--- src/rtl/if_fetch.sv ---
// if_fetch: instruction fetch stage.
// Owns the program counter, issues in-order instruction memory reads limited
// by a credit of DEPTH (in-flight plus queued), buffers returned instructions
// in a DEPTH-entry queue and presents the queue head to decode from registers.
// Redirects empty the queue and mark every live in-flight fetch for discard.
// Optional feature macro: IF_PERF_CNT_EN (adds stall/bubble perf counters).

module if_fetch #(
    parameter int                ADDR_W   = 32,
    parameter int                INST_W   = 16,
    parameter int                DEPTH    = 2,
    parameter logic [ADDR_W-1:0] RESET_PC = {ADDR_W{1'b0}}
) (
    input  logic              clk,
    input  logic              rst,
    output logic              mem_req,
    output logic [ADDR_W-1:0] mem_addr,
    input  logic              mem_gnt,
    input  logic              mem_rvalid,
    input  logic [INST_W-1:0] mem_rdata,
    input  logic              redirect_valid,
    input  logic [ADDR_W-1:0] redirect_pc,
    input  logic              id_stall,
    output logic              if_valid,
    output logic [ADDR_W-1:0] if_pc,
    output logic [INST_W-1:0] if_inst
`ifdef IF_PERF_CNT_EN
    ,
    output logic [31:0]       perf_stall_cnt,
    output logic [31:0]       perf_bubble_cnt
`endif
);

    localparam int CW = $clog2(DEPTH + 1);
    localparam int PW = $clog2(DEPTH);

    logic [ADDR_W-1:0] r_fetch_pc;
    logic [ADDR_W-1:0] r_resp_pc;
    logic [CW-1:0]     r_outstanding;
    logic [CW-1:0]     r_drop_cnt;
    logic [CW-1:0]     r_count;
    logic [PW-1:0]     r_rd_ptr;
    logic [PW-1:0]     r_wr_ptr;
    logic [ADDR_W-1:0] r_q_pc   [DEPTH];
    logic [INST_W-1:0] r_q_inst [DEPTH];
    logic              r_if_valid;
    logic [ADDR_W-1:0] r_if_pc;
    logic [INST_W-1:0] r_if_inst;

    logic              w_credit_ok;
    logic              w_grant;
    logic              w_push;
    logic              w_pop;
    logic [CW-1:0]     w_live;
    logic [CW-1:0]     w_outstanding_nxt;
    logic [CW-1:0]     w_drop_nxt;
    logic [CW-1:0]     w_count_nxt;
    logic [PW-1:0]     w_rd_ptr_nxt;
    logic [PW-1:0]     w_wr_ptr_nxt;
    logic              w_head_new;
    logic              w_if_valid_nxt;
    logic [ADDR_W-1:0] w_if_pc_nxt;
    logic [INST_W-1:0] w_if_inst_nxt;

    // Credit check counts both in-flight fetches and queued instructions.
    assign w_credit_ok = ({1'b0, r_outstanding} + {1'b0, r_count}) < (CW+1)'(DEPTH);
    // Request is held low during reset and in a redirect cycle.
    assign mem_req     = rst && !redirect_valid && w_credit_ok;
    assign mem_addr    = r_fetch_pc;
    assign w_grant     = mem_req && mem_gnt;
    assign w_push      = mem_rvalid && !redirect_valid && (r_drop_cnt == {CW{1'b0}});
    assign w_pop       = r_if_valid && !id_stall && !redirect_valid;
    assign w_live      = r_outstanding - r_drop_cnt;

    assign if_valid = r_if_valid;
    assign if_pc    = r_if_pc;
    assign if_inst  = r_if_inst;

    // Next-state for counters, pointers and the registered head presentation.
    always_comb begin
        w_outstanding_nxt = r_outstanding + CW'(w_grant) - CW'(mem_rvalid);
        w_wr_ptr_nxt      = r_wr_ptr + PW'(w_push);
        w_drop_nxt        = r_drop_cnt;
        w_count_nxt       = r_count;
        w_rd_ptr_nxt      = r_rd_ptr;
        if (redirect_valid) begin
            // Every live fetch becomes stale; one arriving now is dropped directly.
            w_drop_nxt   = r_drop_cnt + w_live - CW'(mem_rvalid);
            w_count_nxt  = {CW{1'b0}};
            w_rd_ptr_nxt = r_wr_ptr;
        end else begin
            if (mem_rvalid && (r_drop_cnt != {CW{1'b0}})) begin
                w_drop_nxt = r_drop_cnt - {{(CW-1){1'b0}}, 1'b1};
            end else begin
                w_drop_nxt = r_drop_cnt;
            end
            w_count_nxt  = r_count + CW'(w_push) - CW'(w_pop);
            w_rd_ptr_nxt = r_rd_ptr + PW'(w_pop);
        end

        // The new response becomes the head when the queue is empty after the pop.
        w_head_new = w_push && ((r_count - CW'(w_pop)) == {CW{1'b0}});
        if (w_count_nxt == {CW{1'b0}}) begin
            w_if_valid_nxt = 1'b0;
            w_if_pc_nxt    = {ADDR_W{1'b0}};
            w_if_inst_nxt  = {INST_W{1'b0}};
        end else if (w_head_new) begin
            w_if_valid_nxt = 1'b1;
            w_if_pc_nxt    = r_resp_pc;
            w_if_inst_nxt  = mem_rdata;
        end else begin
            w_if_valid_nxt = 1'b1;
            w_if_pc_nxt    = r_q_pc[w_rd_ptr_nxt];
            w_if_inst_nxt  = r_q_inst[w_rd_ptr_nxt];
        end
    end

    // Fetch state, queue storage and registered decode outputs.
    always_ff @(posedge clk or negedge rst) begin
        if (!rst) begin
            r_fetch_pc    <= RESET_PC;
            r_resp_pc     <= RESET_PC;
            r_outstanding <= {CW{1'b0}};
            r_drop_cnt    <= {CW{1'b0}};
            r_count       <= {CW{1'b0}};
            r_rd_ptr      <= {PW{1'b0}};
            r_wr_ptr      <= {PW{1'b0}};
            r_if_valid    <= 1'b0;
            r_if_pc       <= {ADDR_W{1'b0}};
            r_if_inst     <= {INST_W{1'b0}};
            for (int i = 0; i < DEPTH; i++) begin
                r_q_pc[i]   <= {ADDR_W{1'b0}};
                r_q_inst[i] <= {INST_W{1'b0}};
            end
        end else begin
            if (redirect_valid) begin
                r_fetch_pc <= redirect_pc;
                r_resp_pc  <= redirect_pc;
            end else begin
                if (w_grant) begin
                    r_fetch_pc <= r_fetch_pc + {{(ADDR_W-1){1'b0}}, 1'b1};
                end
                if (w_push) begin
                    r_resp_pc <= r_resp_pc + {{(ADDR_W-1){1'b0}}, 1'b1};
                end
            end
            if (w_push) begin
                r_q_pc[r_wr_ptr]   <= r_resp_pc;
                r_q_inst[r_wr_ptr] <= mem_rdata;
            end
            r_outstanding <= w_outstanding_nxt;
            r_drop_cnt    <= w_drop_nxt;
            r_count       <= w_count_nxt;
            r_rd_ptr      <= w_rd_ptr_nxt;
            r_wr_ptr      <= w_wr_ptr_nxt;
            r_if_valid    <= w_if_valid_nxt;
            r_if_pc       <= w_if_pc_nxt;
            r_if_inst     <= w_if_inst_nxt;
        end
    end

`ifdef IF_PERF_CNT_EN
    logic [31:0] r_perf_stall;
    logic [31:0] r_perf_bubble;

    assign perf_stall_cnt  = r_perf_stall;
    assign perf_bubble_cnt = r_perf_bubble;

    // Saturating counters of stalled-valid cycles and empty-output cycles.
    always_ff @(posedge clk or negedge rst) begin
        if (!rst) begin
            r_perf_stall  <= 32'd0;
            r_perf_bubble <= 32'd0;
        end else begin
            if (r_if_valid && id_stall && (r_perf_stall != 32'hFFFF_FFFF)) begin
                r_perf_stall <= r_perf_stall + 32'd1;
            end
            if (!r_if_valid && (r_perf_bubble != 32'hFFFF_FFFF)) begin
                r_perf_bubble <= r_perf_bubble + 32'd1;
            end
        end
    end
`endif

    if_fetch_chk #(.CW(CW), .DEPTH(DEPTH)) u_chk (
        .clk   (clk),
        .rst   (rst),
        .push  (w_push),
        .pop   (w_pop),
        .count (r_count)
    );

endmodule

// Checker: a push into a full queue without a simultaneous pop breaks the credit rule.
module if_fetch_chk #(
    parameter int CW    = 2,
    parameter int DEPTH = 2
) (
    input logic          clk,
    input logic          rst,
    input logic          push,
    input logic          pop,
    input logic [CW-1:0] count
);
    a_no_overflow: assert property (@(posedge clk) disable iff (!rst)
        !(push && !pop && (count == CW'(DEPTH))))
        else $error("if_fetch queue overflow");
endmodule
--- config.mk ---
export PLATFORM = ihp-sg13g2
export DESIGN_NAME = if_fetch
export DESIGN_NICKNAME = d
export VERILOG_FILES = /design/src/rtl/if_fetch.sv
export SDC_FILE = /design/constraint.sdc
export NUM_CORES = 1
export LEC_CHECK = 0
export BUFFER_PORTS_ARGS = -buffer_cell sg13g2_buf_2
export CAP_MARGIN = 10
export CELL_PAD_IN_SITES_DETAIL_PLACEMENT = 1
export CELL_PAD_IN_SITES_GLOBAL_PLACEMENT = 1
export CORE_MARGIN = 20
export CORE_UTILIZATION = 43
export DETAILED_ROUTE_END_ITERATION = 16
export PLACE_DENSITY = 0.88
export SLEW_MARGIN = 10
export SYNTH_ARGS = -nofsm -noshare
export SYNTH_HDL_FRONTEND = slang
export SYNTH_HIERARCHICAL = 1
export SYNTH_SLANG_ARGS = --single-unit
export TNS_END_PERCENT = 100
--- constraint.sdc ---
create_clock -name clk -period 1.2 [get_ports clk]
set_input_delay 0.06 -clock clk [delete_from_list [all_inputs] [get_ports clk]]
set_output_delay 0.06 -clock clk [all_outputs]
set_load 0.05 [all_outputs]
After elaboration in Yosys (flattened, before gate mapping):

Index checks and enable logic that the tools add are counted.

* output and inout port bits: 82
* input port bits: 54
* flip-flop bits (word level): 217
* word-level logic and storage cells: 78

* reductions and logical operators: 19
* mux-type cells: 25
* magnitude comparators: 4
* bitwise gates (word level): 2
* $add $sub $neg: 14

Operators by type and width (number)
* $mux 32: 10
* $mux 16: 6
* $add 32x1->32 const B: 2
* $bwmux 64: 1
* $bwmux 32: 1
* $demux 32 s1: 1
* $demux 16 s1: 1
* $logic_and 1x1->1: 10
* $reduce_bool 2->1: 4
* $sub 2x1->2: 4
* $logic_not 2->1: 3
* $mux 2: 3
* $add 2x1->2: 2
* $ge 2x2->1 const B: 2
* $not 1->2: 2
* $add 2x2->3: 1
* $lt 3x2->1 const B: 1
* $add 1x1->1: 2
* $add 2x2->2: 1
* $logic_not 1->1: 2
* $lt 2x1->1 const B: 1
* $mux 1: 2
* $sub 2x1->2 const B: 1
* $sub 2x2->2: 1

Longest topological paths before layout:

Gate-level depths: netlist (run 1).

* depth after elaboration: 11
* depth in mapped cells: 10
* gate-level depth less buffers: 5

Worst setup path before layout (run 1):

OpenSTA, ideal clock, no wires.

* kind: flip-flop to flip-flop
* from: register r_if_valid, in the netlist if_valid
* to: register r_if_pc[12], in the netlist if_pc[12]
* buffers on the path: 4
* data arrival time: 1.344 ns
* period minus slack after synthesis: 1.482 ns
* cell stages (with the launch flop): 10
* library setup time: 0.138 ns
* setup slack: -0.282 ns
* required time: 1.062 ns
* cells stage by stage: dfrbpq_1 > nand2b_1 > buf_2 > xor2_1 > o21ai_1 > buf_2 > buf_4 > buf_2 > mux2_1 > a221oi_1

* cells in the longest elaborated chain, start to end: 10
* elaborated cells on any way between the ends: 16
* those cells by class: add/sub: 3; mux: 7; bitwise: 1; reduce/logical: 5

RTL lines
* start: declaration: line 46 `logic r_if_valid;`
* start signal: assignment: line 156 `r_if_valid <= w_if_valid_nxt;`
* $logic_and 1x1->1 * (2 in a row): line 72 `assign w_pop = r_if_valid && !id_stall && !redirect_valid;`
* $add 1x1->1: line 98 `w_rd_ptr_nxt = r_rd_ptr + PW'(w_pop);`
* $mux 1: line 86 `if (redirect_valid) begin`
* $not 1->2 (implied by the code): line 113 `w_if_pc_nxt = r_q_pc[w_rd_ptr_nxt];`
* $mux 32 (implied by the code) (3 in a row): line 113
* $mux 32: line 107 `end else if (w_head_new) begin`
* $mux 32 *: line 103 `if (w_count_nxt == {CW{1'b0}}) begin`
* named net w_if_pc_nxt[12]: line 62 `logic [ADDR_W-1:0] w_if_pc_nxt;`
* end signal: assignment: line 129 `r_if_pc <= {ADDR_W{1'b0}};`
* end signal: assignment: line 157 `r_if_pc <= w_if_pc_nxt;`
* end: declaration: line 47 `logic [ADDR_W-1:0] r_if_pc;`

Mark *: on every way through the listed nets, which the timed path passes. The rest lies on a longest branch. The select of a mux whose other input is x is not followed.
A chain may end at the register's enable or synchronous reset.

Final worst setup path (run 1):

* from: register r_drop_cnt[1]
* to: register r_if_pc[31], in the netlist if_pc[31]

* cells in the longest elaborated chain, start to end: 7
* elaborated cells on any way between the ends: 9
* those cells by class: add/sub: 2; mux: 3; reduce/logical: 4

RTL lines
* start: declaration: line 40 `logic [CW-1:0] r_drop_cnt;`
* start signal: assignment: line 124 `r_drop_cnt <= {CW{1'b0}};`
* start signal: assignment: line 152 `r_drop_cnt <= w_drop_nxt;`
* $logic_not 2->1 *: line 71 `assign w_push = mem_rvalid && !redirect_valid && (r_drop_cnt == {CW{1'b0}});`
* $logic_and 1x1->1 *: line 71
* $add 2x1->2: line 97 `w_count_nxt = r_count + CW'(w_push) - CW'(w_pop);`
* $sub 2x1->2: line 97
* $mux 2: line 86
* $logic_not 2->1: line 103
* $mux 32 *: line 103
* named net w_if_pc_nxt[31]: line 62

Mark *: on every way through the listed nets, which the timed path passes. The rest lies on a longest branch.

==> results.json, run 1 <==
{
  "num_rows": 56,
  "seqPwrFrac_pct": 45.3,
  "critPathArrivalTime_ns": 1.75,
  "sw_frac_of_total_pct": 28.90,
  "design_area_sq_mm": 0.02854,
  "synth_top_area_share_pct": 53.21,
  "maxCapViolCount": 0,
  "p_switching_mw": 8.920,
  "tritoncts": "done",
  "seq_area_frac_synth_pct": 53.21,
  "grt-ovfl-total": 0,
  "worstMarginPinSlew_ns": 0.2901,
  "leakage_nw": 1156,
  "die_width_um": 255.6,
  "violations": "setup timing",
  "cts.clk_slew.worst_paths_ns": 0.03,
  "setup_tns_ns": -39.00,
  "critPathRequiredTime_ns": 1.33,
  "hold_ws_ns": 0.02149,
  "tapCellCount": 0,
  "via_count": 11760,
  "crit_type": "flop to flop",
  "holdCritPathClass": "input pin to flop",
  "vias_per_cell": 7.201,
  "netlist_area_sq_mm": 0.01998,
  "drt_wl_total_um": 68730,
  "end_kind": "flop",
  "avgSynthCellArea_sq_um": 17.00,
  "grt_pass1_vias": 10940,
  "core_area_sq_mm": 0.04552,
  "clock-root-buffer": "buf_8",
  "grt_pass1_wl_um": 87100,
  "fp.dieH_um": 255.6,
  "synthCells": 1175,
  "ys_types": 32,
  "drt-wirelength-per-cell_um": 42.09,
  "cp_max_fo": 8,
  "vdd_drop_max_mv": 13.56,
  "cts_buffers": 33,
  "rsz0062_at_grt": "yes",
  "synth.largest_area_cell": "dfrbpq_1",
  "dp_hpwl_um": 36300,
  "drc": 0,
  "synth_most_common_cell": "dfrbpq_1",
  "drive_gt1_share_pct": 30.01,
  "outcome": "finished, violations left",
  "drv_slew": 0,
  "grtUsageTotal_pct": 11.54,
  "power.total_mw": 30.87,
  "syn2layout_area_growth_pct": 42.83,
  "intPower_mw": 21.95,
  "clock_path_buffers": 3,
  "cts-htree-levels": 2,
  "antenna_left": 0,
  "cts_sinks": 217,
  "nets": 1687,
  "synth-seq-cells": 217,
  "dp_slack_ns": -0.1456,
  "p_per_area_mw_per_mm2": 1082,
  "maxSlewHeadroom_pct": 88.43,
  "die_area_sq_mm": 0.06531,
  "setup_viol": 182,
  "period_share_pct": 135.5,
  "antenna_found_initial": 0,
  "clock_latency_ns": 0.31,
  "fin_crit_ns": 1.625,
  "drt_pre_antenna_iters": 5,
  "start_util_pct": 43.89,
  "ys.flop_type": "dfrbpq_1",
  "place_area_sq_mm": 0.02263,
  "yosysWarnings": 3,
  "hold_viol_final": 0,
  "first_iter_violations": 1066,
  "diodes": 0,
  "synth_commonest_cells": "dfrbpq_1, o21ai_1, nand2_1",
  "grt_max_degree": 9,
  "rrSetupSlack_ns": -0.43,
  "synth_nets": 1229,
  "pwr-share-clk_pct": 19.9,
  "setup.worst_path.start_class": "flop",
  "power_frac_comb_pct": 34.8,
  "fanout_violations": 0,
  "synth.area.top_cells": "dfrbpq_1, o21ai_1, nand2_1, mux2_1, a221oi_1",
  "gp_congestion": 0.5389,
  "finClkSkew_ns": 0.01060,
  "fmax_ghz": 0.6152,
  "io-pin-count": 136,
  "portBuffers": 135,
  "setup_ws_ns": -0.4255
}
## critical path, stage by stage, from the launching register on
cell and delay, ns:
dfrbpq_2 0.18, nand2b_2 0.13, buf_8 0.09, buf_8 0.07, buf_8 0.07, nor2_2 0.06, xnor2_1 0.14, o21ai_1 0.12
buf_4 0.13, buf_16 0.10, buf_16 0.08, a221oi_1 0.24
## worst paths after layout
path	cells after the start	startpoint	end
max	11	r_drop_cnt[1]	if_pc[31]
min	3	redirect_pc[22]	r_resp_pc[22]
max reg2reg	11	r_drop_cnt[1]	if_pc[31]
min reg2reg	2	r_q_inst[9]	r_q_inst[9]
max in group asynchronous	5	rst	mem_addr[12]
min in group asynchronous	3	rst	r_q_pc[43]
## stage by stage
stage	utilization [%]	cells
floorplan	-	1175
global placement	49.71	1454
detailed placement	49.71	1454
CTS	58.40	1591
global route	62.69	1633
finish	62.69	1633
## power groups by stage
stage                     clock, mW  sequential [mW]  combinational [mW]
after CTS                      5.91             13.8                8.81
final                          6.14             14.0                10.7
after detailed placement          0             13.8                7.28
after global placement            0             13.7                6.95
after floorplan                   0             14.8                3.78
after global routing           6.32             14.1                11.2
## area by class of cell
cell class,count,area [sq um]
Timing Repair Buffer,548,7835
Clock buffer,34,1433
Fill cell,2748,16980
Sequential cell,217,10670
Multi-Input combinational cell,722,7992
Inverter,111,606.0
Clock inverter,1,5.443
## logic make-up (layout without fill, tap and decap cells)
kind of cell | count (synthesis) | count (layout) | synth area share (%)
AND/OR/NAND/NOR | 361 | 361 | 16.25
AO/OA/AOI/OAI | 270 | 270 | 13.79
buffers and inverters | 236 | 694 | 9.145
flip-flops | 217 | 217 | 53.21
multiplexers | 55 | 55 | 4.995
XOR/XNOR | 36 | 36 | 2.615
## flip-flops by register name (all words and copies together) (netlist names)
register and cells:
if_valid 1, r_resp_pc 32, if_pc 32, mem_addr 32
if_inst 16, r_drop_cnt 2, r_count 2, r_q_inst 32
r_wr_ptr 1, r_q_pc 64, r_outstanding 2, r_rd_ptr 1
## metal layers
metal | wire (um) | up-vias | GRT usage (%)
Metal1 | - | 5097 | -
Metal2 | 36530 | 5914 | 31.46
Metal3 | 26020 | 739 | 15.78
Metal4 | 6145 | 9 | 0.7328
Metal5 | 40 | - | 0
## what timing repair did
item	4_1_cts	5_1_grt
pin swaps	59	80
gates resized for setup	167	202
hold endpoints to repair	85	0
hold buffers	45	0
setup buffers	58	52
cloned	0	0
endpoints found under the setup margin	174	209
## placed cells by master (no fill, tap or decap), types with 6 or more instances in the layout
cell type | Yosys | final
dfrbpq_1 | 217 | 198
o21ai_1 | 197 | 197
buf_1 | 64 | 192
buf_2 | 35 | 183
inv_1 | 111 | 111
nand2_2 | 1 | 100
buf_16 | 0 | 82
buf_8 | 7 | 66
mux2_1 | 55 | 55
nand2_1 | 149 | 50
a221oi_1 | 50 | 50
nand3_1 | 47 | 47
dlygate4sd3_1 | 0 | 45
nand4_1 | 36 | 36
and2_1 | 24 | 23
xor2_1 | 21 | 21
nor2_1 | 25 | 19
dfrbpq_2 | 0 | 19
xnor2_1 | 15 | 15
nand3b_1 | 14 | 14
buf_4 | 19 | 14
nor2b_1 | 13 | 11
or4_1 | 11 | 11
nand2b_1 | 11 | 10
a21oi_1 | 10 | 8
a22oi_1 | 7 | 7
nor2_2 | 0 | 6
nor4_2 | 2 | 6
a21o_1 | 6 | 6
Power figures use the tool's default switching activity.
==> inputs of run 2 (changes only) <==
Settings changed: SKIP_CTS_REPAIR_TIMING set to 1.
==> run 2 against run 1 <==
The run ends with hold timing, setup timing unresolved. Routed wire length shrank 13%. Hold slack lost 0.037 ns. Total power shrank 4.8%. Flip-flop and latch count is the same. Global-route usage shrank 2.0 points. Sequential power is essentially flat.
==> results.json, run 2 (synthesized netlist as in run 1, its figures left out) <==
{
  "fp.dieH_um": 255.6,
  "hold_viol_final": 2,
  "leakage_nw": 1196,
  "intPower_mw": 21.22,
  "layout.cells.non_filler": 1600,
  "io-pin-count": 136,
  "fanout_violations": 0,
  "setup.worst_path.start_class": "flop",
  "fmax_ghz": 0.7024,
  "hp-start": "redirect_pc[24]",
  "tapCellCount": 0,
  "fin_crit_ns": 1.424,
  "die_width_um": 255.6,
  "rrSetupSlack_ns": -0.22,
  "critPathLaunch": "r_drop_cnt[1]",
  "die_area_sq_mm": 0.06531,
  "outcome": "finished, violations left",
  "cts-htree-levels": 2,
  "power.total_mw": 29.38,
  "drt-wirelength-per-cell_um": 37.23,
  "crit_type": "flop to flop",
  "first_iter_violations": 768,
  "cp_max_fo": 7,
  "vdd_drop_max_mv": 17.01,
  "final_cell_mix": "dfrbpq_1, o21ai_1, buf_1",
  "dp_hpwl_um": 36300,
  "maxCapViolCount": 0,
  "clock_path_buffers": 3,
  "worstReg2RegEnd": "r_q_pc[43]",
  "grtUsageTotal_pct": 9.586,
  "cts_sinks": 217,
  "cts_buffers": 33,
  "drt_pre_antenna_iters": 5,
  "num_rows": 56,
  "dp_slack_ns": -0.1456,
  "syn2layout_area_growth_pct": 38.97,
  "finClkSkew_ns": 0.01780,
  "hold_ws_ns": -0.01506,
  "period_share_pct": 118.6,
  "core_area_sq_mm": 0.04552,
  "utilization_pct": 61.00,
  "pwr-share-clk_pct": 20.6,
  "vias_per_cell": 6.824,
  "grt_max_degree": 9,
  "setup_ws_ns": -0.2237,
  "holdCritPathClass": "input pin to flop",
  "largest_reg_flops": 64,
  "rsz0062_at_grt": "yes",
  "r2r_cells": 10,
  "drive_gt1_share_pct": 28.44,
  "tritoncts": "done",
  "violations": "hold timing, setup timing",
  "top_register": "r_q_pc",
  "cts.clk_slew.worst_paths_ns": 0.03,
  "nets": 1654,
  "final_common_cell": "dfrbpq_1",
  "critPathRequiredTime_ns": 1.36,
  "crit_end": "r_q_pc[43]",
  "antenna_found_initial": 0,
  "gp_congestion": 0.5389,
  "diodes": 0,
  "setup_viol": 179,
  "grt_pass1_wl_um": 73890,
  "maxSlewHeadroom_pct": 89.53,
  "critPathArrivalTime_ns": 1.58,
  "power_frac_comb_pct": 32.1,
  "clock_latency_ns": 0.31,
  "p_switching_mw": 8.157,
  "worstMarginPinSlew_ns": 0.2625,
  "reg2reg_from": "r_drop_cnt[1]",
  "portBuffers": 135,
  "start_util_pct": 43.89,
  "clock-root-buffer": "buf_8",
  "via_count": 10920,
  "drc": 0,
  "p_per_area_mw_per_mm2": 1058,
  "grt-ovfl-total": 0,
  "end_kind": "flop",
  "sw_frac_of_total_pct": 27.76,
  "drv_slew": 0,
  "seqPwrFrac_pct": 47.3,
  "antenna_left": 0,
  "grt_pass1_vias": 9904,
  "dp.cells": 1454,
  "drt_wl_total_um": 59580
}
## run 2: worst max-delay path: stages, from the launching register on
cell and delay (ns):
dfrbpq_1 0.17, nand2b_2 0.16, nor3_2 0.12, buf_2 0.12, buf_2 0.09, nor2b_2 0.13
buf_2 0.12, buf_16 0.10, buf_16 0.08, nand2_1 0.09, o21ai_1 0.09
## run 2: power by group through the flow
stage / Sequential [mW] / Combinational [mW] / Clock, mW
6_report: 13.9 / 9.45 / 6.04
3_3_place_gp: 13.7 / 6.95 / 0
3_5_place_dp: 13.8 / 7.28 / 0
5_1_grt: 14.0 / 10.0 / 6.29
4_1_cts: 13.8 / 7.42 / 5.91
2_1_floorplan: 14.8 / 3.78 / 0
## run 2: per-stage QoR
stage / setup TNS (ns) / cell area (sq um)
after CTS: -14.96 / 24070
after detailed placement: -10.21 / 22630
after global placement: -3.605 / 22630
after global routing: -33.55 / 27770
after floorplan: -4.426 / 20190
final: -21.02 / 27770
## run 2: worst min-delay path by stage
stage	endpoint	slack, ns	cells past startpoint
6_report	r_resp_pc[24]	-0.02	3
2_1_floorplan	if_inst[0]	0.16	0
4_1_cts	r_q_inst[22]	-0.08	3
5_1_grt	r_resp_pc[24]	-0.02	3
3_5_place_dp	r_q_inst[22]	0.24	3
3_3_place_gp	r_q_inst[16]	0.24	3
## run 2: layer usage
| layer | GRT usage (%) | routed length, um |
|---|---|---|
| Metal5 | 0 | 25 |
| Metal4 | 0.1599 | 2932 |
| Metal3 | 14.55 | 23720 |
| Metal2 | 24.76 | 32900 |
## run 2: layout make-up
type / count / area [sq um]
Fill cell: 2759 / 17750
Sequential cell: 217 / 10670
Multi-Input combinational cell: 722 / 7992
Timing Repair Buffer: 515 / 7065
Clock buffer: 34 / 1433
Inverter: 111 / 604.2
Clock inverter: 1 / 5.443
==> inputs of run 3 (changes only) <==
Settings changed: CTS_BUF_LIST set to sg13g2_buf_8.
==> run 3 against run 2 <==
Sequential share of layout area grew 2.8 points. Highest routed layer unchanged. First-iteration DRC count down 3.8%. Largest cell class unchanged. Die area unchanged. Register-to-register slack lost 0.09 ns. The run ends with setup timing unresolved. Total power shrank 10%. Hold slack better by 0.020 ns. Critical path type unchanged. Critical path depth shrank 2. Flip-flop and latch count unchanged. Sequential power barely moved. Critical endpoint is now if_pc[27].
==> results.json, run 3 (synthesized netlist as in run 1, its figures left out) <==
{
  "drt_pre_antenna_iters": 5,
  "hold_viol_final": 0,
  "holdCritPathClass": "input pin to flop",
  "io-pin-count": 136,
  "fp.dieH_um": 255.6,
  "syn2layout_area_growth_pct": 29.56,
  "grt-ovfl-total": 0,
  "drv_slew": 0,
  "fanout_violations": 0,
  "drt-wirelength-per-cell_um": 34.81,
  "num_rows": 56,
  "maxCapViolCount": 0,
  "outcome": "finished, violations left",
  "cts_sinks": 217,
  "p_per_area_mw_per_mm2": 1017,
  "core_area_sq_mm": 0.04552,
  "fin_crit_ns": 1.513,
  "drc": 0,
  "grt_pass1_vias": 9836,
  "antenna_found_initial": 0,
  "die_area_sq_mm": 0.06531,
  "vias_per_cell": 6.690,
  "gp_congestion": 0.5389,
  "final_common_cell": "dfrbpq_1",
  "violations": "setup timing",
  "p_switching_mw": 7.449,
  "tapCellCount": 0,
  "vdd_drop_max_mv": 10.59,
  "rsz0062_at_grt": "yes",
  "setup_ws_ns": -0.3131,
  "finClkSkew_ns": 0.009518,
  "critPathArrivalTime_ns": 1.60,
  "cts_buffers": 33,
  "die_width_um": 255.6,
  "largest_reg_flops": 64,
  "sw_frac_of_total_pct": 28.29,
  "nets": 1617,
  "layout.cells.non_filler": 1563,
  "setup_viol": 174,
  "diodes": 0,
  "intPower_mw": 18.88,
  "cp_max_fo": 8,
  "end_kind": "flop",
  "fmax_ghz": 0.6609,
  "final_cell_mix": "dfrbpq_1, o21ai_1, buf_1",
  "dp_hpwl_um": 36300,
  "maxSlewHeadroom_pct": 89.23,
  "start_util_pct": 43.89,
  "power_frac_comb_pct": 32.6,
  "clock-root-buffer": "buf_8",
  "setup.worst_path.start_class": "flop",
  "grtUsageTotal_pct": 9.222,
  "drt_wl_total_um": 54410,
  "setup_tns_ns": -19.10,
  "cts-htree-levels": 2,
  "antenna_left": 0,
  "clock_path_buffers": 3,
  "tritoncts": "done",
  "portBuffers": 135,
  "grt_max_degree": 9,
  "period_share_pct": 126.1,
  "via_count": 10460,
  "top_register": "r_q_pc",
  "grt_pass1_wl_um": 71240,
  "critPathRequiredTime_ns": 1.29,
  "worstMarginPinSlew_ns": 0.2701,
  "pwr-share-clk_pct": 14.8,
  "seqPwrFrac_pct": 52.5,
  "clock_latency_ns": 0.27,
  "drive_gt1_share_pct": 26.74,
  "utilization_pct": 56.87,
  "crit_type": "flop to flop",
  "leakage_nw": 1262,
  "first_iter_violations": 739,
  "cts.clk_slew.worst_paths_ns": 0.04,
  "dp.cells": 1454
}
==> run 3: cell types whose count changed in the layout (fill, tap and decap cells not counted), sizes merged <==
cell and change:
buf -29, dlygate4sd3 -9, inv +1
==> run 3: power by group through the flow <==
stage,registers [mW],logic (mW),clock network (mW)
after CTS,13.7,7.34,3.87
after global routing,14.0,9.15,4.18
after global placement,13.7,6.95,0
after detailed placement,13.8,7.28,0
after floorplan,14.8,3.78,0
final,13.8,8.59,3.91
==> run 3: layout make-up <==
type | count | area (sq um)
Fill cell | 2910 | 19630
Sequential cell | 217 | 10660
Multi-Input combinational cell | 722 | 7933
Timing Repair Buffer | 478 | 5884
Clock buffer | 33 | 778.4
Inverter | 111 | 604.2
Clock inverter | 2 | 23.59
==> run 3: final timing paths <==
kind | to | cells past startpoint | slack (ns) | startpoint
min reg2reg | r_q_inst[20] | 2 | 0.31 | r_q_inst[20]
max | if_pc[27] | 8 | -0.31 | if_valid
min | r_resp_pc[8] | 3 | 0.005 | redirect_pc[8]
max reg2reg | if_pc[27] | 8 | -0.31 | if_valid
min in group asynchronous | r_count[0] | 3 | 0.24 | rst
max in group asynchronous | mem_addr[12] | 5 | 0.32 | rst
==> run 3: critical path, stage by stage, from the launching register on <==
cell,delay (ns)
dfrbpq_2,0.20
nand2b_1,0.11
buf_4,0.13
xnor2_1,0.15
nand3_1,0.22
buf_8,0.16
buf_16,0.09
buf_8,0.07
a221oi_1,0.21
==> run 3: stage by stage <==
step / area (sq um) / power [mW] / worst slack, ns / hold slack (ns)
floorplan: 20190 / 18.59 / -0.1482 / 0.1556
global placement: 22630 / 20.67 / -0.08597 / 0.2375
detailed placement: 22630 / 21.10 / -0.1456 / 0.2428
CTS: 23430 / 24.95 / -0.1636 / -0.05113
global route: 25890 / 27.30 / -0.3720 / 0.003338
finish: 25890 / 26.33 / -0.3131 / 0.004583
==> run 3: per-layer routing <==
metal	vias up	GRT usage [%]	wire length [um]
Metal1	4961	-	-
Metal2	5148	23.42	29670
Metal3	346	14.41	22470
Metal4	2	0.01999	2257
Metal5	-	0	22
